This run uses the ASAP7 PDK with modified .lib files. The gates' delay, capacitance and power values were changed, so the results differ from those of the original ASAP7. The other PDK files (.lef, .gds, wire RC) are unchanged.

File: config.mk
export PLATFORM = asap7
export DESIGN_NAME = sap1_control_unit_flat
export DESIGN_NICKNAME = d
export VERILOG_FILES = /design/src/rtl/sap1_pkg.sv /design/src/rtl/sap1_control_unit_if.sv /design/src/rtl/sap1_cw_decode.sv /design/src/rtl/sap1_control_unit.sv /design/src/flat_wrapper.sv
export SDC_FILE = /design/constraint.sdc
export NUM_CORES = 1
export LEC_CHECK = 0
export BC_NLDM_LIB_FILES = /design/modified/asap7sc7p5t_AO_RVT_FF_nldm_211120.lib /design/modified/asap7sc7p5t_INVBUF_RVT_FF_nldm_220122.lib /design/modified/asap7sc7p5t_OA_RVT_FF_nldm_211120.lib /design/modified/asap7sc7p5t_SIMPLE_RVT_FF_nldm_211120.lib /design/modified/asap7sc7p5t_SEQ_RVT_FF_nldm_220123.lib
export BUFFER_PORTS_ARGS = -buffer_cell BUFx4_ASAP7_75t_R
export CORE_ASPECT_RATIO = 1.1
export CORE_MARGIN = 3
export CORE_UTILIZATION = 59
export CORNER = BC
export CTS_CLUSTER_SIZE = 40
export DETAILED_ROUTE_END_ITERATION = 12
export PLACE_DENSITY_LB_ADDON = 0.3
export SLEW_MARGIN = 30
export SYNTH_ARGS = -nofsm -noshare
export SYNTH_HDL_FRONTEND = slang
export SYNTH_HIERARCHICAL = 1
export SYNTH_MINIMUM_KEEP_SIZE = 0
export SYNTH_SLANG_ARGS = --single-unit
File: constraint.sdc
# times in ps, capacitances in fF
create_clock -name clk -period 510 [get_ports clk]
set_clock_uncertainty 15 [all_clocks]
set_input_delay 153 -clock clk [delete_from_list [all_inputs] [get_ports clk]]
set_output_delay 153 -clock clk [all_outputs]
set_load 0.5 [all_outputs]
File: src/rtl/sap1_pkg.sv
// Shared SAP-1 controller constants: T-state encodings, opcodes and control-word bit layout.
package sap1_pkg;

  typedef enum logic [5:0] {
    T1 = 6'b100000,
    T2 = 6'b010000,
    T3 = 6'b001000,
    T4 = 6'b000100,
    T5 = 6'b000010,
    T6 = 6'b000001
  } tstate_e;

  localparam logic [3:0] OP_LDA = 4'b0000;
  localparam logic [3:0] OP_ADD = 4'b0001;
  localparam logic [3:0] OP_SUB = 4'b0010;
  localparam logic [3:0] OP_OUT = 4'b1110;
  localparam logic [3:0] OP_HLT = 4'b1111;

  // con = {Cp,Ep,Lm_n,CE_n,Li_n,Ei_n,La_n,Ea,Su,Eu,Lb_n,Lo_n}
  localparam int CW_W    = 12;
  localparam int CW_CP   = 11;
  localparam int CW_EP   = 10;
  localparam int CW_LM_N = 9;
  localparam int CW_CE_N = 8;
  localparam int CW_LI_N = 7;
  localparam int CW_EI_N = 6;
  localparam int CW_LA_N = 5;
  localparam int CW_EA   = 4;
  localparam int CW_SU   = 3;
  localparam int CW_EU   = 2;
  localparam int CW_LB_N = 1;
  localparam int CW_LO_N = 0;

  localparam logic [CW_W-1:0] CW_NOP = 12'h3E3;

  function automatic logic is_onehot6(input logic [5:0] v);
    return (v != 6'd0) && ((v & (v - 6'd1)) == 6'd0);
  endfunction

  function automatic logic is_defined_op(input logic [3:0] op);
    return (op == OP_LDA) || (op == OP_ADD) || (op == OP_SUB) ||
           (op == OP_OUT) || (op == OP_HLT);
  endfunction

endpackage

File: src/rtl/sap1_control_unit_if.sv
// Ring/IR inputs and control outputs of the SAP-1 controller-sequencer.
interface sap1_control_unit_if #(
  parameter int OPC_W = 4,
  parameter int CNT_W = 8
);
  logic [5:0]       t;
  logic [OPC_W-1:0] opcode;
  logic [11:0]      con;
  logic             hlt;
  logic             seq_err;
  logic [CNT_W-1:0] instr_cnt;

  modport master (output t, opcode, input con, hlt, seq_err, instr_cnt);
  modport slave  (input t, opcode, output con, hlt, seq_err, instr_cnt);
endinterface

File: src/rtl/sap1_cw_decode.sv
// Pure combinational {T-state, opcode} -> control word; anything not one-hot decodes to NOP.
module sap1_cw_decode
  import sap1_pkg::*;
#(
  parameter int OPC_W = 4
) (
  input  logic [5:0]       t,
  input  logic [OPC_W-1:0] opcode,
  output logic [CW_W-1:0]  con
);

  logic [3:0] op;
  assign op = 4'(opcode);

  // Start from NOP and toggle only the signals asserted in each microstep.
  always_comb begin
    con = CW_NOP;
    case (t)
      T1: begin
        con[CW_EP]   = 1'b1;
        con[CW_LM_N] = 1'b0;
      end
      T2: con[CW_CP] = 1'b1;
      T3: begin
        con[CW_CE_N] = 1'b0;
        con[CW_LI_N] = 1'b0;
      end
      T4: begin
        if (op == OP_LDA || op == OP_ADD || op == OP_SUB) begin
          con[CW_LM_N] = 1'b0;
          con[CW_EI_N] = 1'b0;
        end else if (op == OP_OUT) begin
          con[CW_EA]   = 1'b1;
          con[CW_LO_N] = 1'b0;
        end
      end
      T5: begin
        if (op == OP_LDA) begin
          con[CW_CE_N] = 1'b0;
          con[CW_LA_N] = 1'b0;
        end else if (op == OP_ADD || op == OP_SUB) begin
          con[CW_CE_N] = 1'b0;
          con[CW_LB_N] = 1'b0;
        end
      end
      T6: begin
        if (op == OP_ADD || op == OP_SUB) begin
          con[CW_LA_N] = 1'b0;
          con[CW_EU]   = 1'b1;
          con[CW_SU]   = (op == OP_SUB);
        end
      end
      default: con = CW_NOP;
    endcase
  end

endmodule

File: src/rtl/sap1_control_unit.sv
// SAP-1 controller-sequencer: control-word decode, HLT latch, ring checker, retire counter.
// Define SAP1_ILLEGAL_TRAP_EN to halt on undefined opcodes instead of treating them as NOP.
module sap1_control_unit
  import sap1_pkg::*;
#(
  parameter int OPC_W = 4,
  parameter int CNT_W = 8
) (
  input logic               clk,
  input logic               res_n,
  sap1_control_unit_if.slave bus
);

  logic [CW_W-1:0]  cw_raw;
  logic             t_onehot;
  logic             halt_op;
  logic             hlt_q, hlt_d;
  logic             seq_err_q, seq_err_d;
  logic [5:0]       exp_q, exp_d;
  logic [CNT_W-1:0] cnt_q, cnt_d;

  sap1_cw_decode #(.OPC_W(OPC_W)) u_decode (
    .t      (bus.t),
    .opcode (bus.opcode),
    .con    (cw_raw)
  );

  assign t_onehot = is_onehot6(bus.t);

`ifdef SAP1_ILLEGAL_TRAP_EN
  assign halt_op = (4'(bus.opcode) == OP_HLT) || !is_defined_op(4'(bus.opcode));
`else
  assign halt_op = (4'(bus.opcode) == OP_HLT);
`endif

  // The halt decode preempts the ring check and retire on its own edge.
  always_comb begin
    hlt_d     = hlt_q;
    seq_err_d = seq_err_q;
    exp_d     = exp_q;
    cnt_d     = cnt_q;
    if (!hlt_q) begin
      if (bus.t == T4 && halt_op) begin
        hlt_d = 1'b1;
      end else begin
        exp_d = {exp_q[0], exp_q[5:1]};
        if (bus.t != exp_q || !t_onehot) seq_err_d = 1'b1;
        if (bus.t == T6) cnt_d = cnt_q + CNT_W'(1);
      end
    end
  end

  // State advances on the falling edge, in step with the ring counter.
  always_ff @(negedge clk or negedge res_n) begin
    if (!res_n) begin
      hlt_q     <= 1'b0;
      seq_err_q <= 1'b0;
      exp_q     <= T1;
      cnt_q     <= '0;
    end else begin
      hlt_q     <= hlt_d;
      seq_err_q <= seq_err_d;
      exp_q     <= exp_d;
      cnt_q     <= cnt_d;
    end
  end

  assign bus.con       = (hlt_q || !t_onehot || !res_n) ? CW_NOP : cw_raw;
  assign bus.hlt       = hlt_q;
  assign bus.seq_err   = seq_err_q;
  assign bus.instr_cnt = cnt_q;

endmodule

File: src/flat_wrapper.sv
// flat-port wrapper written by rule: the top's interface ports become plain ports
module sap1_control_unit_flat import sap1_pkg::*;
#(
  parameter int OPC_W = 4,
  parameter int CNT_W = 8
)
  (clk, res_n, bus_t, bus_opcode, bus_con, bus_hlt, bus_seq_err, bus_instr_cnt);
  sap1_control_unit_if #(.OPC_W(OPC_W), .CNT_W(CNT_W)) bus_i ();
  input logic clk;
  input logic res_n;
  input wire logic [$bits(bus_i.t)-1:0] bus_t;
  input wire logic [$bits(bus_i.opcode)-1:0] bus_opcode;
  output wire logic [$bits(bus_i.con)-1:0] bus_con;
  output wire logic [$bits(bus_i.hlt)-1:0] bus_hlt;
  output wire logic [$bits(bus_i.seq_err)-1:0] bus_seq_err;
  output wire logic [$bits(bus_i.instr_cnt)-1:0] bus_instr_cnt;
  assign bus_i.t = bus_t;
  assign bus_i.opcode = bus_opcode;
  assign bus_con = bus_i.con;
  assign bus_hlt = bus_i.hlt;
  assign bus_seq_err = bus_i.seq_err;
  assign bus_instr_cnt = bus_i.instr_cnt;
  sap1_control_unit #(.OPC_W(OPC_W), .CNT_W(CNT_W)) u_core (.clk(clk), .res_n(res_n), .bus(bus_i));
endmodule
File: asap7_excerpts/config.mk
# Excerpt of asap7/config.mk
# The design's config.mk overrides what is set with ?=.
export DONT_USE_CELLS          = *x1p*_ASAP7* *xp*_ASAP7*
export DONT_USE_CELLS          += SDF* ICG*
export IO_PLACER_H             ?= M4
export IO_PLACER_V             ?= M5
export MIN_ROUTING_LAYER       ?= M2
export MIN_CLK_ROUTING_LAYER   ?= M4
export MAX_ROUTING_LAYER       ?= M7
File: asap7_excerpts/tech.lef
# Excerpt of asap7/lef/asap7_tech_1x_201209.lef
LAYER M1
  TYPE ROUTING ;
  DIRECTION VERTICAL ;
  PITCH 0.036 ;
  WIDTH 0.018 ;
END M1
LAYER M2
  TYPE ROUTING ;
  DIRECTION HORIZONTAL ;
  WIDTH 0.018 ;
  PITCH 0.045 0.036 ;
END M2
LAYER M3
  TYPE ROUTING ;
  DIRECTION VERTICAL ;
  PITCH 0.036 ;
  WIDTH 0.018 ;
END M3
LAYER M4
  TYPE ROUTING ;
  DIRECTION HORIZONTAL ;
  PITCH 0.048 ;
  WIDTH 0.024 ;
END M4
LAYER M5
  TYPE ROUTING ;
  DIRECTION VERTICAL ;
  PITCH 0.048 ;
  WIDTH 0.024 ;
END M5
LAYER M6
  TYPE ROUTING ;
  DIRECTION HORIZONTAL ;
  PITCH 0.064 ;
  WIDTH 0.032 ;
END M6
LAYER M7
  TYPE ROUTING ;
  DIRECTION VERTICAL ;
  PITCH 0.064 ;
  WIDTH 0.032 ;
  TYPE ROUTING ;
  DIRECTION VERTICAL ;
END M7
# Excerpt of asap7/lef/asap7sc7p5t_28_R_1x_220121a.lef
SITE asap7sc7p5t
  CLASS CORE ;
  SIZE 0.054 BY 0.270 ;
END asap7sc7p5t
File: asap7_excerpts/setRC.tcl
# Excerpt of asap7/setRC.tcl
# Resistance in kohm and capacitance in fF, per um of wire. Final timing uses extracted values instead.
set_layer_rc -layer M2 -resistance 4.62311E-02 -capacitance 1.84542E-01
set_layer_rc -layer M3 -resistance 3.63251E-02 -capacitance 1.53955E-01
set_layer_rc -layer M4 -resistance 2.03083E-02 -capacitance 1.89434E-01
set_layer_rc -layer M5 -resistance 1.93005E-02 -capacitance 1.71593E-01
set_layer_rc -layer M6 -resistance 1.18619E-02 -capacitance 1.76146E-01
set_layer_rc -layer M7 -resistance 1.25311E-02 -capacitance 1.47030E-01
set_wire_rc -signal -resistance 3.23151E-02 -capacitance 1.73323E-01
set_wire_rc -clock -resistance 5.13971E-02 -capacitance 1.44549E-01
File: asap7_excerpts/modified/cells.lib
/* modified .lib: these are not the original PDK's values */
/* Excerpt of the modified library that the flow read. Cells: for some kinds of gate, the type with
   the most total area after synthesis of run 1. The tables are samples, cut to their first index
   points. All files have the units and conditions of the first. Other cells, attributes and tables
   are omitted. */
/* /design/modified/asap7sc7p5t_AO_RVT_FF_nldm_211120.lib (modified) */
library (asap7sc7p5t_AO_RVT_FF_nldm_211120) {
  delay_model : table_lookup;
  capacitive_load_unit (1,ff);
  leakage_power_unit : "1pW";
  time_unit : "1ps";
  voltage_unit : "1V";
  nom_voltage : 0.77;
  lu_table_template (delay_template_7x7_x1) {
    variable_1 : input_net_transition;
    variable_2 : total_output_net_capacitance;
  }
  cell (AOI21x1_ASAP7_75t_R) {
    area : 0.11664;
    leakage_power () {
      value : 39.5884;
    }
    pin (Y) {
      direction : output;
      function : "(!A1 * !B) + (!A2 * !B)";
      timing () {
        related_pin : "A1";
        timing_sense : negative_unate;
        timing_type : combinational;
        cell_rise (delay_template_7x7_x1) {
          index_1 ("5, 10");
          index_2 ("0.36, 0.72, 1.44");
          values ( \
            "7.28113, 8.54533, 10.9541", \
            "8.42819, 9.83359, 12.2841" \
          );
        }
      }
    }
    pin (A1) {
      direction : input;
      capacitance : 1.09102;
    }
    pin (A2) {
      direction : input;
      capacitance : 0.958998;
    }
    pin (B) {
      direction : input;
      capacitance : 1.09263;
    }
  }
}
/* /design/modified/asap7sc7p5t_INVBUF_RVT_FF_nldm_220122.lib (modified) */
library (asap7sc7p5t_INVBUF_RVT_FF_nldm_211120) {
  lu_table_template (delay_template_7x7_x1) {
    variable_1 : input_net_transition;
    variable_2 : total_output_net_capacitance;
  }
  power_lut_template (power_template_7x7_x1) {
    variable_1 : input_transition_time;
    variable_2 : total_output_net_capacitance;
  }
  cell (BUFx6f_ASAP7_75t_R) {
    area : 0.1458;
    leakage_power () {
      value : 133.074;
    }
    pin (Y) {
      direction : output;
      function : "A";
      timing () {
        related_pin : "A";
        timing_sense : positive_unate;
        timing_type : combinational;
        cell_rise (delay_template_7x7_x1) {
          index_1 ("5, 10");
          index_2 ("2.88, 5.76");
          values ( \
            "8.60829, 9.91629", \
            "9.8215, 11.1229" \
          );
        }
      }
    }
    pin (A) {
      direction : input;
      capacitance : 1.39982;
    }
  }
  cell (INVx1_ASAP7_75t_R) {
    area : 0.04374;
    leakage_power () {
      value : 24.4622;
    }
    pin (Y) {
      direction : output;
      function : "!A";
      timing () {
        related_pin : "A";
        timing_sense : negative_unate;
        timing_type : combinational;
        cell_rise (delay_template_7x7_x1) {
          index_1 ("5, 10");
          index_2 ("0.72, 1.44");
          values ( \
            "4.58177, 6.32393", \
            "5.88563, 7.80744" \
          );
        }
      }
      internal_power () {
        related_pin : "A";
        rise_power (power_template_7x7_x1) {
          index_1 ("5, 10");
          index_2 ("0.72, 1.44, 2.88");
          values ( \
            "0.138941, 0.143097, 0.146506", \
            "0.133777, 0.136278, 0.138809" \
          );
        }
      }
    }
    pin (A) {
      direction : input;
      capacitance : 0.881994;
    }
  }
}
/* /design/modified/asap7sc7p5t_OA_RVT_FF_nldm_211120.lib (modified) */
library (asap7sc7p5t_OA_RVT_FF_nldm_211120) {
  lu_table_template (delay_template_7x7_x1) {
    variable_1 : input_net_transition;
    variable_2 : total_output_net_capacitance;
  }
  power_lut_template (power_template_7x7_x1) {
    variable_1 : input_transition_time;
    variable_2 : total_output_net_capacitance;
  }
  cell (OA211x2_ASAP7_75t_R) {
    area : 0.11664;
    leakage_power () {
      value : 59.3298;
    }
    pin (Y) {
      direction : output;
      function : "(A1 * B * C) + (A2 * B * C)";
      timing () {
        related_pin : "A1";
        timing_sense : positive_unate;
        timing_type : combinational;
        cell_rise (delay_template_7x7_x1) {
          index_1 ("5, 10");
          index_2 ("1.44, 2.88, 5.76");
          values ( \
            "22.4564, 25.8025, 31.3288", \
            "24.1033, 27.3383, 32.8912" \
          );
        }
      }
      internal_power () {
        related_pin : "C";
        when : "(!A1 * A2 * B)";
        rise_power (power_template_7x7_x1) {
          index_1 ("5, 10, 20");
          index_2 ("1.44, 2.88");
          values ( \
            "0.198334, 0.203519", \
            "0.196495, 0.201504", \
            "0.194212, 0.198444" \
          );
        }
      }
    }
    pin (A1) {
      direction : input;
      capacitance : 0.492461;
    }
    pin (A2) {
      direction : input;
      capacitance : 0.519081;
    }
    pin (B) {
      direction : input;
      capacitance : 0.397685;
    }
    pin (C) {
      direction : input;
      capacitance : 0.407008;
    }
  }
}
/* /design/modified/asap7sc7p5t_SIMPLE_RVT_FF_nldm_211120.lib (modified) */
library (asap7sc7p5t_SIMPLE_RVT_FF_nldm_250407) {
  lu_table_template (delay_template_7x7) {
    variable_1 : input_net_transition;
    variable_2 : total_output_net_capacitance;
  }
  cell (AND2x2_ASAP7_75t_R) {
    area : 0.08748;
    cell_leakage_power : 35.6419;
    leakage_power () {
      value : 35.6419;
    }
    pin (Y) {
      direction : output;
      function : "(A * B)";
      timing () {
        related_pin : "A";
        timing_sense : positive_unate;
        timing_type : combinational;
        cell_rise (delay_template_7x7) {
          index_1 ("5, 10");
          index_2 ("1.44, 2.88");
          values ( \
            "17.5918, 20.604", \
            "18.766, 21.7753" \
          );
        }
      }
    }
    pin (A) {
      direction : input;
      capacitance : 0.548561;
    }
    pin (B) {
      direction : input;
      capacitance : 0.559701;
    }
  }
  cell (MAJx2_ASAP7_75t_R) {
    area : 0.13122;
    cell_leakage_power : 70.163;
    leakage_power () {
      value : 70.163;
    }
    pin (Y) {
      direction : output;
      function : "(A * B) + (A * C) + (B * C)";
      timing () {
        related_pin : "A";
        timing_sense : positive_unate;
        timing_type : combinational;
        cell_rise (delay_template_7x7) {
          index_1 ("5, 10, 20");
          index_2 ("1.44, 2.88, 5.76");
          values ( \
            "16.9133, 19.53, 24.0064", \
            "18.3832, 20.9959, 25.4614", \
            "21.291, 23.8959, 28.351" \
          );
        }
      }
    }
    pin (A) {
      direction : input;
      capacitance : 0.752501;
    }
    pin (B) {
      direction : input;
      capacitance : 1.4258;
    }
    pin (C) {
      direction : input;
      capacitance : 1.22785;
    }
  }
  cell (NAND2x1_ASAP7_75t_R) {
    area : 0.08748;
    cell_leakage_power : 32.8603;
    leakage_power () {
      value : 32.8603;
    }
    pin (Y) {
      direction : output;
      function : "(!A) + (!B)";
      timing () {
        related_pin : "A";
        timing_sense : negative_unate;
        timing_type : combinational;
        cell_rise (delay_template_7x7) {
          index_1 ("5, 10");
          index_2 ("0.72, 1.44");
          values ( \
            "7.44474, 9.36691", \
            "9.01822, 10.9519" \
          );
        }
      }
    }
    pin (A) {
      direction : input;
      capacitance : 1.43504;
    }
    pin (B) {
      direction : input;
      capacitance : 1.43713;
    }
  }
  cell (NOR3x1_ASAP7_75t_R) {
    area : 0.16038;
    cell_leakage_power : 40.7288;
    leakage_power () {
      value : 40.7288;
    }
    pin (Y) {
      direction : output;
      function : "(!A * !B * !C)";
      timing () {
        related_pin : "A";
        timing_sense : negative_unate;
        timing_type : combinational;
        cell_rise (delay_template_7x7) {
          index_1 ("5, 10, 20");
          index_2 ("0.72, 1.44, 2.88");
          values ( \
            "6.28714, 8.22152, 11.9403", \
            "7.56404, 9.52434, 13.2536", \
            "9.17729, 11.7578, 16.0343" \
          );
        }
      }
    }
    pin (A) {
      direction : input;
      capacitance : 1.47829;
    }
    pin (B) {
      direction : input;
      capacitance : 1.43838;
    }
    pin (C) {
      direction : input;
      capacitance : 1.39792;
    }
  }
  cell (OR2x2_ASAP7_75t_R) {
    area : 0.08748;
    cell_leakage_power : 70.4873;
    leakage_power () {
      value : 70.4873;
    }
    pin (Y) {
      direction : output;
      function : "(A) + (B)";
      timing () {
        related_pin : "A";
        timing_sense : positive_unate;
        timing_type : combinational;
        cell_rise (delay_template_7x7) {
          index_1 ("5, 10, 20");
          index_2 ("1.44, 2.88");
          values ( \
            "13.7124, 15.9734", \
            "15.2106, 17.4659", \
            "18.0345, 20.2896" \
          );
        }
      }
    }
    pin (A) {
      direction : input;
      capacitance : 0.763578;
    }
    pin (B) {
      direction : input;
      capacitance : 0.760816;
    }
  }
  cell (TIEHIx1_ASAP7_75t_R) {
    area : 0.04374;
    cell_leakage_power : 0.596744;
    leakage_power () {
      value : 0.596744;
    }
    pin (H) {
      direction : output;
      function : "1";
    }
  }
  cell (XNOR2x1_ASAP7_75t_R) {
    area : 0.17496;
    cell_leakage_power : 60.4611;
    leakage_power () {
      value : 60.4611;
    }
    pin (Y) {
      direction : output;
      function : "(A * B) + (!A * !B)";
      timing () {
        related_pin : "A";
        timing_sense : non_unate;
        timing_type : combinational;
        cell_rise (delay_template_7x7) {
          index_1 ("5, 10, 20");
          index_2 ("0.72, 1.44, 2.88");
          values ( \
            "8.15474, 10.3337, 14.5209", \
            "9.87971, 12.0176, 16.2014", \
            "12.6034, 15.2537, 19.7242" \
          );
        }
      }
    }
    pin (A) {
      direction : input;
      capacitance : 2.18559;
    }
    pin (B) {
      direction : input;
      capacitance : 2.20901;
    }
  }
}
/* /design/modified/asap7sc7p5t_SEQ_RVT_FF_nldm_220123.lib (modified) */
library (asap7sc7p5t_SEQ_RVT_FF_nldm_220123) {
  lu_table_template (delay_template_7x7) {
    variable_1 : input_net_transition;
    variable_2 : total_output_net_capacitance;
  }
  power_lut_template (passive_power_template_7x1) {
    variable_1 : input_transition_time;
  }
  cell (DFFASRHQNx1_ASAP7_75t_R) {
    area : 0.37908;
    leakage_power () {
      value : 83.8952;
    }
    pin (QN) {
      direction : output;
      function : "IQN";
      timing () {
        related_pin : "CLK";
        timing_sense : non_unate;
        timing_type : rising_edge;
        cell_rise (delay_template_7x7) {
          index_1 ("5, 10");
          index_2 ("0.72, 1.44");
          values ( \
            "42.8549, 46.9519", \
            "44.6124, 48.7212" \
          );
        }
      }
    }
    pin (CLK) {
      direction : input;
      capacitance : 0.548436;
      internal_power () {
        when : "(!D * !RESETN * !SETN * !QN)";
        rise_power (passive_power_template_7x1) {
          index_1 ("5, 10, 20");
          values ( \
            "0.22077, 0.217576, 0.214482" \
          );
        }
      }
    }
    pin (D) {
      direction : input;
      capacitance : 0.679538;
    }
    pin (RESETN) {
      direction : input;
      capacitance : 0.875171;
    }
    pin (SETN) {
      direction : input;
      capacitance : 1.26926;
    }
    ff (IQN,IQNN) {
      clear : "!SETN";
      clocked_on : "CLK";
      next_state : "!D";
      preset : "!RESETN";
    }
  }
}
Results with the modified .lib:
# ---- The excerpt's cells in the synthesized netlist of run 1
# cell_type n total_area_um2
set synth_cell_usage {}
lappend synth_cell_usage {DFFASRHQNx1 16 6.065}
lappend synth_cell_usage {OA211x2 10 1.166}
lappend synth_cell_usage {INVx1 23 1.006}
lappend synth_cell_usage {XNOR2x1 5 0.875}
lappend synth_cell_usage {AOI21x1 7 0.816}
lappend synth_cell_usage {OR2x2 8 0.700}
lappend synth_cell_usage {AND2x2 6 0.525}
lappend synth_cell_usage {NOR3x1 3 0.481}
lappend synth_cell_usage {NAND2x1 4 0.350}
lappend synth_cell_usage {BUFx6f 2 0.292}
lappend synth_cell_usage {MAJx2 1 0.131}
lappend synth_cell_usage {TIEHIx1 1 0.044}
lappend synth_cell_usage {{other types (22)} 58 7.042}
lappend synth_cell_usage {{all cells} 144 19.493}

Results with the modified .lib:
==> impl_metrics.json, run 1 <==
{
  "port_buffers": 33,
  "synthAdderAreaFrac_pct": 0.673,
  "yosysTopAreaCell": "DFFASRHQNx1",
  "syn_avg_cell_area_um2": 0.135,
  "status": "did not finish",
  "clock-sinks": 16,
  "synth_seq_cells": 16,
  "endpoint_type": "output port",
  "row_count": 21,
  "cts_buffer_depth": 2,
  "synthCells": 144,
  "grt_max_degree": 18,
  "clock-root-buffer": "BUFx2",
  "tritoncts.num_buffers": 3,
  "gp_congestion": 0.511,
  "die_h_um": 12.0,
  "io_pins": 34,
  "grt-worst-endpoint": "bus_con[11]",
  "synth_compound_area_share_pct": 21.2,
  "synthDistinctLibCells": 34,
  "error_line": "[ERROR DPL-0038] Utilization greater than 100%, impossible to legalize",
  "die_w_um": 11.5,
  "syn-cell-area_um2": 19.5,
  "synth_comb_area_leader": "simple AND/OR/NAND/NOR gates",
  "ys_warn_count": 34,
  "synth_top_area_share_pct": 31.1,
  "stop_stage": "global routing (5_1_grt)",
  "initial_utilization_pct": 63.0,
  "dpl.hpwl_um": 423,
  "synth_xor_area_share_pct": 10.2,
  "synth-async-reset-ratio_pct": 100,
  "htreeDepth": 1,
  "dpl_cell_area_um2": 27.0,
  "synthTopCellsByArea": "DFFASRHQNx1, OA211x2, INVx1, XNOR2x1, AOI21x1",
  "yosysMostFrequentCell": "INVx1",
  "synth_flop_cell": "DFFASRHQNx1",
  "synthTopCellsByCount": "INVx1, DFFASRHQNx1, OA211x2, OR2x2, AOI21x1",
  "yosysSeqAreaShare_pct": 31.1,
  "synth-simple-area-share_pct": 27.7
}
## cells by family after synthesis
logic type / after synthesis
buffers and inverters: 30
AOI/OAI and AO/OA: 31
other: 1
adders and majority gates: 1
and+or+nand+nor: 53
DFF: 16
xor gates and xnor gates: 12
## metrics by stage
| stage | hold slack, ps | instances | worst slack [ps] |
|---|---|---|---|
| after global placement | 37.9 | 257 | -43.8 |
| after detailed placement | 37.9 | 257 | -46.9 |
| after CTS | 38.3 | 292 | -88.8 |
| after floorplan | 32.1 | 159 | -36.2 |
## timing repair
| item | 4_1_cts |
|---|---|
| setup endpoints to repair | 35 |
| resized for setup | 35 |
| pin swaps | 22 |
| setup buffers | 15 |
| gates cloned | 1 |
| hold buffers | 0 |
| hold endpoints to repair | 0 |
==> run 2: changes to the inputs <==
--- a/config.mk
+++ b/config.mk
@@ -7,13 +7,11 @@
 export LEC_CHECK = 0
 export BC_NLDM_LIB_FILES = /design/modified/asap7sc7p5t_AO_RVT_FF_nldm_211120.lib /design/modified/asap7sc7p5t_INVBUF_RVT_FF_nldm_220122.lib /design/modified/asap7sc7p5t_OA_RVT_FF_nldm_211120.lib /design/modified/asap7sc7p5t_SIMPLE_RVT_FF_nldm_211120.lib /design/modified/asap7sc7p5t_SEQ_RVT_FF_nldm_220123.lib
 export BUFFER_PORTS_ARGS = -buffer_cell BUFx4_ASAP7_75t_R
-export CORE_ASPECT_RATIO = 1.1
-export CORE_MARGIN = 3
-export CORE_UTILIZATION = 59
+export CORE_AREA = 3 3 11.1 11.3
 export CORNER = BC
-export CTS_CLUSTER_SIZE = 40
 export DETAILED_ROUTE_END_ITERATION = 12
-export PLACE_DENSITY_LB_ADDON = 0.3
+export DIE_AREA = 0 0 14.1 14.3
+export PLACE_DENSITY_LB_ADDON = 0.15
 export SLEW_MARGIN = 30
 export SYNTH_ARGS = -nofsm -noshare
 export SYNTH_HDL_FRONTEND = slang
Results with the modified .lib:
==> run 2 against run 1 <==
The flow now finishes, with violations (setup timing). Synthesized cell count unchanged. Area after synthesis unchanged.
==> impl_metrics.json, run 2 <==
{
  "syn_to_final_growth_pct": 62.5,
  "clock_latency_ps": 37,
  "crit_type": "register to output pin",
  "start_kind": "register",
  "synthCells": 144,
  "route.m3.wl_um": 266,
  "p_clk_share_pct": 50.0,
  "synthDistinctLibCells": 34,
  "largest_reg_flops": 8,
  "switching_share_pct": 50.5,
  "power.density_mw_per_mm2": 3000,
  "ys_warn_count": 34,
  "hold_class": "register to register",
  "clkSlewWorstSetupHoldPaths_ps": 9,
  "cts_buffer_depth": 2,
  "wl_per_cell_um": 1.72,
  "ctsHoldBuffers": 0,
  "clock-sinks": 16,
  "synth-async-reset-ratio_pct": 100,
  "wl_m4_um": 50,
  "finalWirelength_um": 537,
  "yosysMostFrequentCell": "INVx1",
  "dpl.hpwl_um": 418,
  "drt-initial-drc-count": 23,
  "setup_viol": 31,
  "layout_commonest_cell": "BUFx3",
  "p_leak_nw": 12.4,
  "synth_top_area_share_pct": 31.1,
  "violations": "setup timing",
  "p_int_w": 0.0000469,
  "yosysTopAreaCell": "DFFASRHQNx1",
  "synth_seq_cells": 16,
  "slowest_delay_ps": 53,
  "tritoncts.num_buffers": 3,
  "port_buffers": 33,
  "p_comb_share_pct": 24.3,
  "grt_max_degree": 18,
  "synthTopCellsByArea": "DFFASRHQNx1, OA211x2, INVx1, XNOR2x1, AOI21x1",
  "grt_pass1_wl_um": 854,
  "viasPerCell": 5.71,
  "drv_cap": 0,
  "syn-cell-area_um2": 19.5,
  "seqPwrFrac_pct": 25.7,
  "layout_common_cells": "BUFx3, INVx1, BUFx4f",
  "slowest_stage": "DFFASRHQNx1",
  "io_pins": 34,
  "finalWorstSetupSlack_ps": -81.8,
  "grt_pass1_vias": 1730,
  "htreeDepth": 1,
  "switching_power_w": 0.0000480,
  "worstMarginPinSlew_ps": 52.0,
  "required_ps": 342,
  "gp_congestion": 0.531,
  "overflow": 0,
  "fin_setup_tns_ps": -1183,
  "rsz0062_at_grt": "true",
  "hold_violations": 0,
  "cts_tree": "built",
  "pre_cts_ws_ps": -46.8,
  "arrival_ps": 424,
  "cp_top_family": "flip-flops",
  "cp_max_fo": 7,
  "slew_violations": 0,
  "core_area_um2": 63.0,
  "ant_nets": 0,
  "n_antenna_cell": 0,
  "peakVddDrop_mv": 1.05,
  "synthTopCellsByCount": "INVx1, DFFASRHQNx1, OA211x2, OR2x2, AOI21x1",
  "nNetsFinal": 267,
  "clock-root-buffer": "BUFx2",
  "relSlewSlack_pct": 83.8,
  "crit_buf_inv": 1,
  "vias": 1780,
  "die_h_um": 14.3,
  "syn_avg_cell_area_um2": 0.135,
  "final_layout_size_suffix_gt1_share_pct": 53.9,
  "dr.pass1.iters": 4,
  "yosysSeqAreaShare_pct": 31.1,
  "drc": 0,
  "row_count": 29,
  "die_w_um": 14.1,
  "initial_utilization_pct": 30.9,
  "nFillCells": 354,
  "status": "finished with violations",
  "fp.dieArea_um2": 202,
  "synth_flop_cell": "DFFASRHQNx1",
  "grt.total_usage_pct": 3.25,
  "wl_m2_um": 195,
  "cp-end-kind": "output pin",
  "crit_chain": "NAND2x1 -> AO211x2 -> OR2x2 -> BUFx4f"
}
==> run 2: kinds of logic (layout without fill, tap and decap cells) <==
| group | after synthesis | count (layout) | synth area share, % |
|---|---|---|---|
| AO/OA/AOI/OAI | 31 | 31 | 21.2 |
| buffers and inverters | 30 | 124 | 8.83 |
| other | 1 | 16 | 0.224 |
| XOR/XNOR | 12 | 12 | 10.2 |
| adder cells (fa/ha/maj) | 1 | 1 | 0.673 |
| AND/OR/NAND/NOR | 53 | 54 | 27.7 |
| flip-flops | 16 | 16 | 31.1 |
==> run 2: metrics by stage <==
step                total power (W)  cells  hold slack [ps]  cell area [um^2]  util [%]
floorplan                 0.0000459    159             32.1              20.7         -
global placement          0.0000566    277             37.5              27.9      44.3
detailed placement        0.0000567    277             37.9              27.9      44.3
CTS                       0.0000951    305             37.9              30.9      49.0
global route               0.000102    312             39.7              31.7      50.3
finish                    0.0000949    312             37.6              31.7      50.3
==> run 2: worst reg2reg max path, stage by stage, from the launching register on <==
cell and delay [ps]:
DFFASRHQNx1 52, BUFx3 15, BUFx3 15, AND5x1 52
AND3x1 26, OA21x2 19
==> run 2: worst paths after layout <==
| kind | start | endpoint | slack (ps) | cells past startpoint |
|---|---|---|---|---|
| min in group asynchronous | res_n | u_core/bus.instr_cnt[0] | 352 | 1 |
| worst min-delay path | u_core/exp_q[1] | u_core/exp_q[1] | 38 | 1 |
| worst min register to register | u_core/exp_q[1] | u_core/exp_q[1] | 38 | 1 |
| max in group asynchronous | res_n | u_core/exp_q[5] | 98 | 1 |
| worst max-delay path | u_core/bus.hlt | bus_con[7] | -82 | 4 |
| worst max register to register | u_core/bus.hlt | u_core/bus.instr_cnt[6] | 296 | 5 |
==> run 2: repair_timing <==
action / CTS / global route
gates resized for setup: 46 / 6
pin swaps: 25 / 24
setup buffers: 8 / 6
setup endpoints to repair: 37 / 33
gates cloned: 1 / 1
==> run 2: layout make-up <==
class / count / area (um^2) / area share [%]
Clock buffer: 3 / 0.219 / 0.691
Clock inverter: 17 / 0.758 / 2.39
Inverter: 22 / 0.977 / 3.08
Multi-Input combinational cell: 98 / 12.3 / 38.8
Sequential cell: 16 / 6.07 / 19.2
Tap cell: 58 / 1.69 / 5.34
Tie cell: 16 / 0.700 / 2.21
Timing Repair Buffer: 82 / 8.97 / 28.3
==> run 2: power groups by stage <==
stage	sequential, W	combinational, W	clock [W]
5_1_grt	0.0000243	0.0000241	0.0000530
6_report	0.0000244	0.0000230	0.0000475
4_1_cts	0.0000244	0.0000226	0.0000482
3_3_place_gp	0.0000248	0.0000210	0.0000107
3_5_place_dp	0.0000248	0.0000212	0.0000107
2_1_floorplan	0.0000248	0.0000104	0.0000107
==> run 2: per-layer routing <==
layer  track usage (%)  part of all wire, %
M2                6.56                   36
M3                6.47                   50
M4                1.72                  9.3
M5               0.995                  4.5
M6                   0                    0
M7                   0                    0
No activity file was read; power rests on OpenSTA's default activity.
==> run 3: changes to the inputs <==
==> constraint.sdc (replaced) <==
# times in ps, capacitances in fF
create_clock -name clk -period 510 [get_ports clk]
set_clock_uncertainty 15 [all_clocks]
set_input_delay 51 -clock clk [delete_from_list [all_inputs] [get_ports clk]]
set_output_delay 51 -clock clk [all_outputs]
set_load 0.5 [all_outputs]
Results with the modified .lib:
==> run 3 against run 2 <==
The run now ends clean. Global-route usage is 0.52 points lower. Worst setup slack better by 99 ps. Non-clock buffer count is 48 lower. Design area is 20% lower. Die area stayed put. Combinational power is 30% lower. Routed wire length is 15% lower. Total power is 11% lower. Critical path depth stayed put. Largest cell class unchanged. Highest routed layer unchanged.
==> impl_metrics.json, run 3 (synthesized netlist as in run 2, its figures left out) <==
{
  "p_int_w": 0.0000414,
  "finalWirelength_um": 459,
  "status": "finished clean",
  "row_count": 29,
  "drv_cap": 0,
  "cp-end-kind": "output pin",
  "htreeDepth": 1,
  "crit_type": "register to output pin",
  "vias": 1505,
  "io_pins": 34,
  "grt_pass1_wl_um": 714,
  "rsz0062_at_grt": "false",
  "wl_per_cell_um": 1.75,
  "dpl.hpwl_um": 381,
  "p_leak_nw": 8.59,
  "clock-sinks": 16,
  "cts_tree": "built",
  "cts_buffer_depth": 2,
  "ant_nets": 0,
  "crit_buf_inv": 1,
  "peakVddDrop_mv": 0.829,
  "initial_utilization_pct": 30.9,
  "core_area_um2": 63.0,
  "arrival_ps": 427,
  "power.density_mw_per_mm2": 3310,
  "fin_area_um2": 25.5,
  "fin_setup_tns_ps": 0,
  "drt-initial-drc-count": 66,
  "switching_power_w": 0.0000429,
  "largest_reg_flops": 8,
  "layout_commonest_cell": "INVx1",
  "seqPwrFrac_pct": 29.0,
  "wl_m2_um": 167,
  "final_layout_size_suffix_gt1_share_pct": 40.7,
  "start_kind": "register",
  "p_clk_share_pct": 51.9,
  "cp_max_fo": 5,
  "dpl_cell_area_um2": 24.6,
  "clkSlewWorstSetupHoldPaths_ps": 8,
  "switching_share_pct": 50.9,
  "ctsHoldBuffers": 0,
  "route.m3.wl_um": 216,
  "die_h_um": 14.3,
  "nNetsFinal": 218,
  "p_comb_share_pct": 19.2,
  "overflow": 0,
  "viasPerCell": 5.74,
  "syn_to_final_growth_pct": 30.6,
  "hold_violations": 0,
  "slowest_delay_ps": 52,
  "port_buffers": 33,
  "setup_viol": 0,
  "crit_chain": "NAND2x1 -> AOI211x1 -> AND2x2 -> BUFx4",
  "relSlewSlack_pct": 78.5,
  "grt.total_usage_pct": 2.73,
  "worstMarginPinSlew_ps": 68.9,
  "grt_max_degree": 18,
  "clock_latency_ps": 34,
  "hold_class": "register to register",
  "required_ps": 444,
  "cp_top_family": "flip-flops",
  "slew_violations": 0,
  "n_antenna_cell": 0,
  "layout_common_cells": "INVx1, BUFx4, DFFASRHQNx1, TIEHIx1, OA211x2",
  "slowest_stage": "DFFASRHQNx1",
  "gp_congestion": 0.532,
  "die_w_um": 14.1,
  "post_cts_resized": 0,
  "grt_pass1_vias": 1452,
  "fp.dieArea_um2": 202,
  "drc": 0,
  "clock-root-buffer": "BUFx2",
  "postCtsSetupBuffers": 0,
  "dr.pass1.iters": 3,
  "tritoncts.num_buffers": 3,
  "wl_m4_um": 45
}
## run 3: worst paths after layout
| path | from | to | slack [ps] | cells past startpoint |
|---|---|---|---|---|
| setup / recovery | u_core/bus.hlt | bus_con[11] | 17 | 4 |
| hold / removal | u_core/bus.seq_err | u_core/bus.seq_err | 34 | 1 |
| setup reg to reg | u_core/bus.instr_cnt[1] | u_core/bus.instr_cnt[6] | 300 | 4 |
| hold reg to reg | u_core/bus.seq_err | u_core/bus.seq_err | 34 | 1 |
| max in group asynchronous | res_n | u_core/exp_q[5] | 196 | 1 |
| min in group asynchronous | res_n | u_core/bus.instr_cnt[2] | 251 | 1 |
## run 3: worst reg2reg max path, stage by stage, from the launching register on
cell	delay (ps)
DFFASRHQNx1	67
INVx1	19
AND5x1	48
AND3x1	26
OA21x2	19
## run 3: area by class of cell
type	instances	area [um^2]
Inverter	22	0.962
Fill cell	354	37.5
Tap cell	58	1.69
Clock inverter	16	0.700
Timing Repair Buffer	34	3.46
Tie cell	16	0.700
Sequential cell	16	6.07
Clock buffer	3	0.219
Multi-Input combinational cell	97	11.7
## run 3: metrics by stage
| step | std cells | hold WS, ps | util [%] | total power [W] | setup WS (ps) |
|---|---|---|---|---|---|
| detailed placement | 244 | 33.9 | 39.0 | 0.0000517 | 39.5 |
| finish | 262 | 33.7 | 40.4 | 0.0000843 | 16.9 |
| global route | 262 | 36.0 | 40.4 | 0.0000897 | 6.15 |
| CTS | 262 | 34.1 | 40.4 | 0.0000852 | 14.9 |
| global placement | 244 | 33.5 | 39.0 | 0.0000515 | 40.5 |
| floorplan | 159 | 31.5 | - | 0.0000449 | 55.5 |
## run 3: layer usage
metal,vias to the layer above,GRT usage (%),share of wire [%]
M1,601,-,-
M2,800,5.32,36
M3,73,5.15,47
M4,31,1.54,9.8
M5,0,1.35,6.3
M6,0,0,0
M7,-,0,0
## run 3: power by group through the flow
stage / clock [W] / sequential (W) / combinational (W)
floorplan: 0.0000107 / 0.0000248 / 0.00000937
global placement: 0.0000107 / 0.0000248 / 0.0000159
detailed placement: 0.0000107 / 0.0000248 / 0.0000161
CTS: 0.0000446 / 0.0000244 / 0.0000162
global route: 0.0000484 / 0.0000244 / 0.0000170
finish: 0.0000437 / 0.0000244 / 0.0000161
==> run 4: changes to the inputs <==
--- a/config.mk
+++ b/config.mk
@@ -11,7 +11,7 @@
 export CORNER = BC
 export DETAILED_ROUTE_END_ITERATION = 12
 export DIE_AREA = 0 0 14.1 14.3
-export PLACE_DENSITY_LB_ADDON = 0.15
+export PLACE_DENSITY_LB_ADDON = 0.3
 export SLEW_MARGIN = 30
 export SYNTH_ARGS = -nofsm -noshare
 export SYNTH_HDL_FRONTEND = slang
Results with the modified .lib:
==> run 4 against run 3 <==
Flip-flop and latch count is the same. Hold slack gained 1.4 ps. Combinational power is essentially flat. Register-to-register slack lost 3 ps. Sequential power is essentially flat. Cell count grew 0.38%. Via count grew 0.40%. Utilization grew 0.093 points. Highest routed layer unchanged.
==> impl_metrics.json, run 4 (synthesized netlist as in run 2, its figures left out) <==
{
  "switching_share_pct": 52.2,
  "grt.total_usage_pct": 2.76,
  "cp-end-kind": "output pin",
  "grt_pass1_wl_um": 719,
  "io_pins": 34,
  "largest_reg_flops": 8,
  "initial_utilization_pct": 30.9,
  "clock-sinks": 16,
  "power_w": 0.0000878,
  "p_int_w": 0.0000420,
  "switching_power_w": 0.0000458,
  "die_h_um": 14.3,
  "clkSlewWorstSetupHoldPaths_ps": 10,
  "worstMarginPinSlew_ps": 67.5,
  "seqPwrFrac_pct": 27.8,
  "p_clk_share_pct": 54.0,
  "clock_latency_ps": 36,
  "r2r_slack_ps": 297,
  "relSlewSlack_pct": 78.9,
  "worstSetupEndpoint": "bus_con[2]",
  "rsz0062_at_grt": "false",
  "htreeDepth": 1,
  "gp_congestion": 0.529,
  "dpl.hpwl_um": 365,
  "clock-root-buffer": "BUFx2",
  "finalWirelength_um": 446,
  "drv_cap": 0,
  "row_count": 29,
  "ctsHoldBuffers": 0,
  "slew_violations": 0,
  "required_ps": 444,
  "viasPerCell": 5.75,
  "cts_buffer_depth": 2,
  "overflow": 0,
  "arrival_ps": 432,
  "start_kind": "register",
  "timing.rr.start": "u_core/bus.instr_cnt[1]",
  "nNetsFinal": 218,
  "post_cts_resized": 0,
  "peakVddDrop_mv": 0.852,
  "grt_max_degree": 18,
  "crit_type": "register to output pin",
  "wl_per_cell_um": 1.70,
  "power.density_mw_per_mm2": 3440,
  "n_antenna_cell": 0,
  "core_area_um2": 63.0,
  "port_buffers": 33,
  "die_w_um": 14.1,
  "syn_to_final_growth_pct": 30.9,
  "nFillCells": 353,
  "cts_tree": "built",
  "multi_input_area_um2": 11.7,
  "final_layout_size_suffix_gt1_share_pct": 41.0,
  "tritoncts.num_buffers": 3,
  "fin_setup_tns_ps": 0,
  "layout_common_cells": "INVx1, BUFx4, DFFASRHQNx1, TIEHIx1, OA211x2",
  "setup_viol": 0,
  "grt_pass1_vias": 1473,
  "critPathLaunch": "u_core/bus.hlt",
  "postCtsSetupBuffers": 0,
  "hold_violations": 0,
  "layout_commonest_cell": "INVx1",
  "regArea_um2": 6.07,
  "cp_max_fo": 5,
  "drt-initial-drc-count": 37,
  "p_comb_share_pct": 18.2,
  "vias": 1511,
  "status": "finished clean",
  "p_leak_nw": 8.61,
  "fp.dieArea_um2": 202,
  "whs_ps": 35.1,
  "drc": 0,
  "hold_class": "register to register",
  "ant_nets": 0,
  "r2r_end": "u_core/bus.instr_cnt[6]",
  "dr.pass1.iters": 4,
  "r2r_cells": 4
}
-- run 4: cell count changes in the layout (fill, tap and decap cells not counted) --
cell,delta
INVx2,+1
-- run 4: routing by layer --
layer	track usage [%]	vias up	wire length [um]
M7	0	-	0
M6	0	0	0
M5	1.97	0	50
M4	1.70	38	39
M3	4.88	82	205
M2	5.11	790	150
M1	-	601	-
-- run 4: power by group through the flow --
stage / clock network, W / logic (W) / registers, W
6_report: 0.0000474 / 0.0000160 / 0.0000244
5_1_grt: 0.0000533 / 0.0000169 / 0.0000243
4_1_cts: 0.0000478 / 0.0000160 / 0.0000244
3_5_place_dp: 0.0000107 / 0.0000160 / 0.0000248
3_3_place_gp: 0.0000107 / 0.0000160 / 0.0000248
2_1_floorplan: 0.0000107 / 0.00000937 / 0.0000248
-- run 4: worst min path at each step --
stage	slack [ps]	from	cells after the start	to
finish	35	u_core/bus.seq_err	1	u_core/bus.seq_err
global route	38	u_core/bus.seq_err	1	u_core/bus.seq_err
CTS	35	u_core/bus.seq_err	1	u_core/bus.seq_err
detailed placement	34	u_core/bus.seq_err	1	u_core/bus.seq_err
global placement	34	u_core/bus.seq_err	1	u_core/bus.seq_err
floorplan	32	u_core/bus.seq_err	1	u_core/bus.seq_err
-- run 4: cell type report --
| cell class | count | area share [%] |
|---|---|---|
| inverter | 22 | 3.77 |
| sequential | 16 | 23.8 |
| clock inverter | 17 | 2.97 |
| multi-input combinational | 97 | 45.7 |
| tap | 58 | 6.63 |
| tie | 16 | 2.74 |
| clock buffer | 3 | 0.857 |
| timing repair buffer | 34 | 13.5 |
-- run 4: critical path, cell delays in order, from the launching register on --
cell         delay [ps]
DFFASRHQNx1          53
NAND2x1              18
AOI211x1             23
AND2x2               31
BUFx4                14
-- run 4: per-stage QoR --
step / worst slack [ps] / instances / area [um^2] / utilization [%]
3_3_place_gp: 40.5 / 244 / 24.6 / 39.0
4_1_cts: 11.5 / 263 / 25.5 / 40.5
5_1_grt: 2.61 / 263 / 25.5 / 40.5
6_report: 12.3 / 263 / 25.5 / 40.5
2_1_floorplan: 55.5 / 159 / 20.1 / -
3_5_place_dp: 40.4 / 244 / 24.6 / 39.0
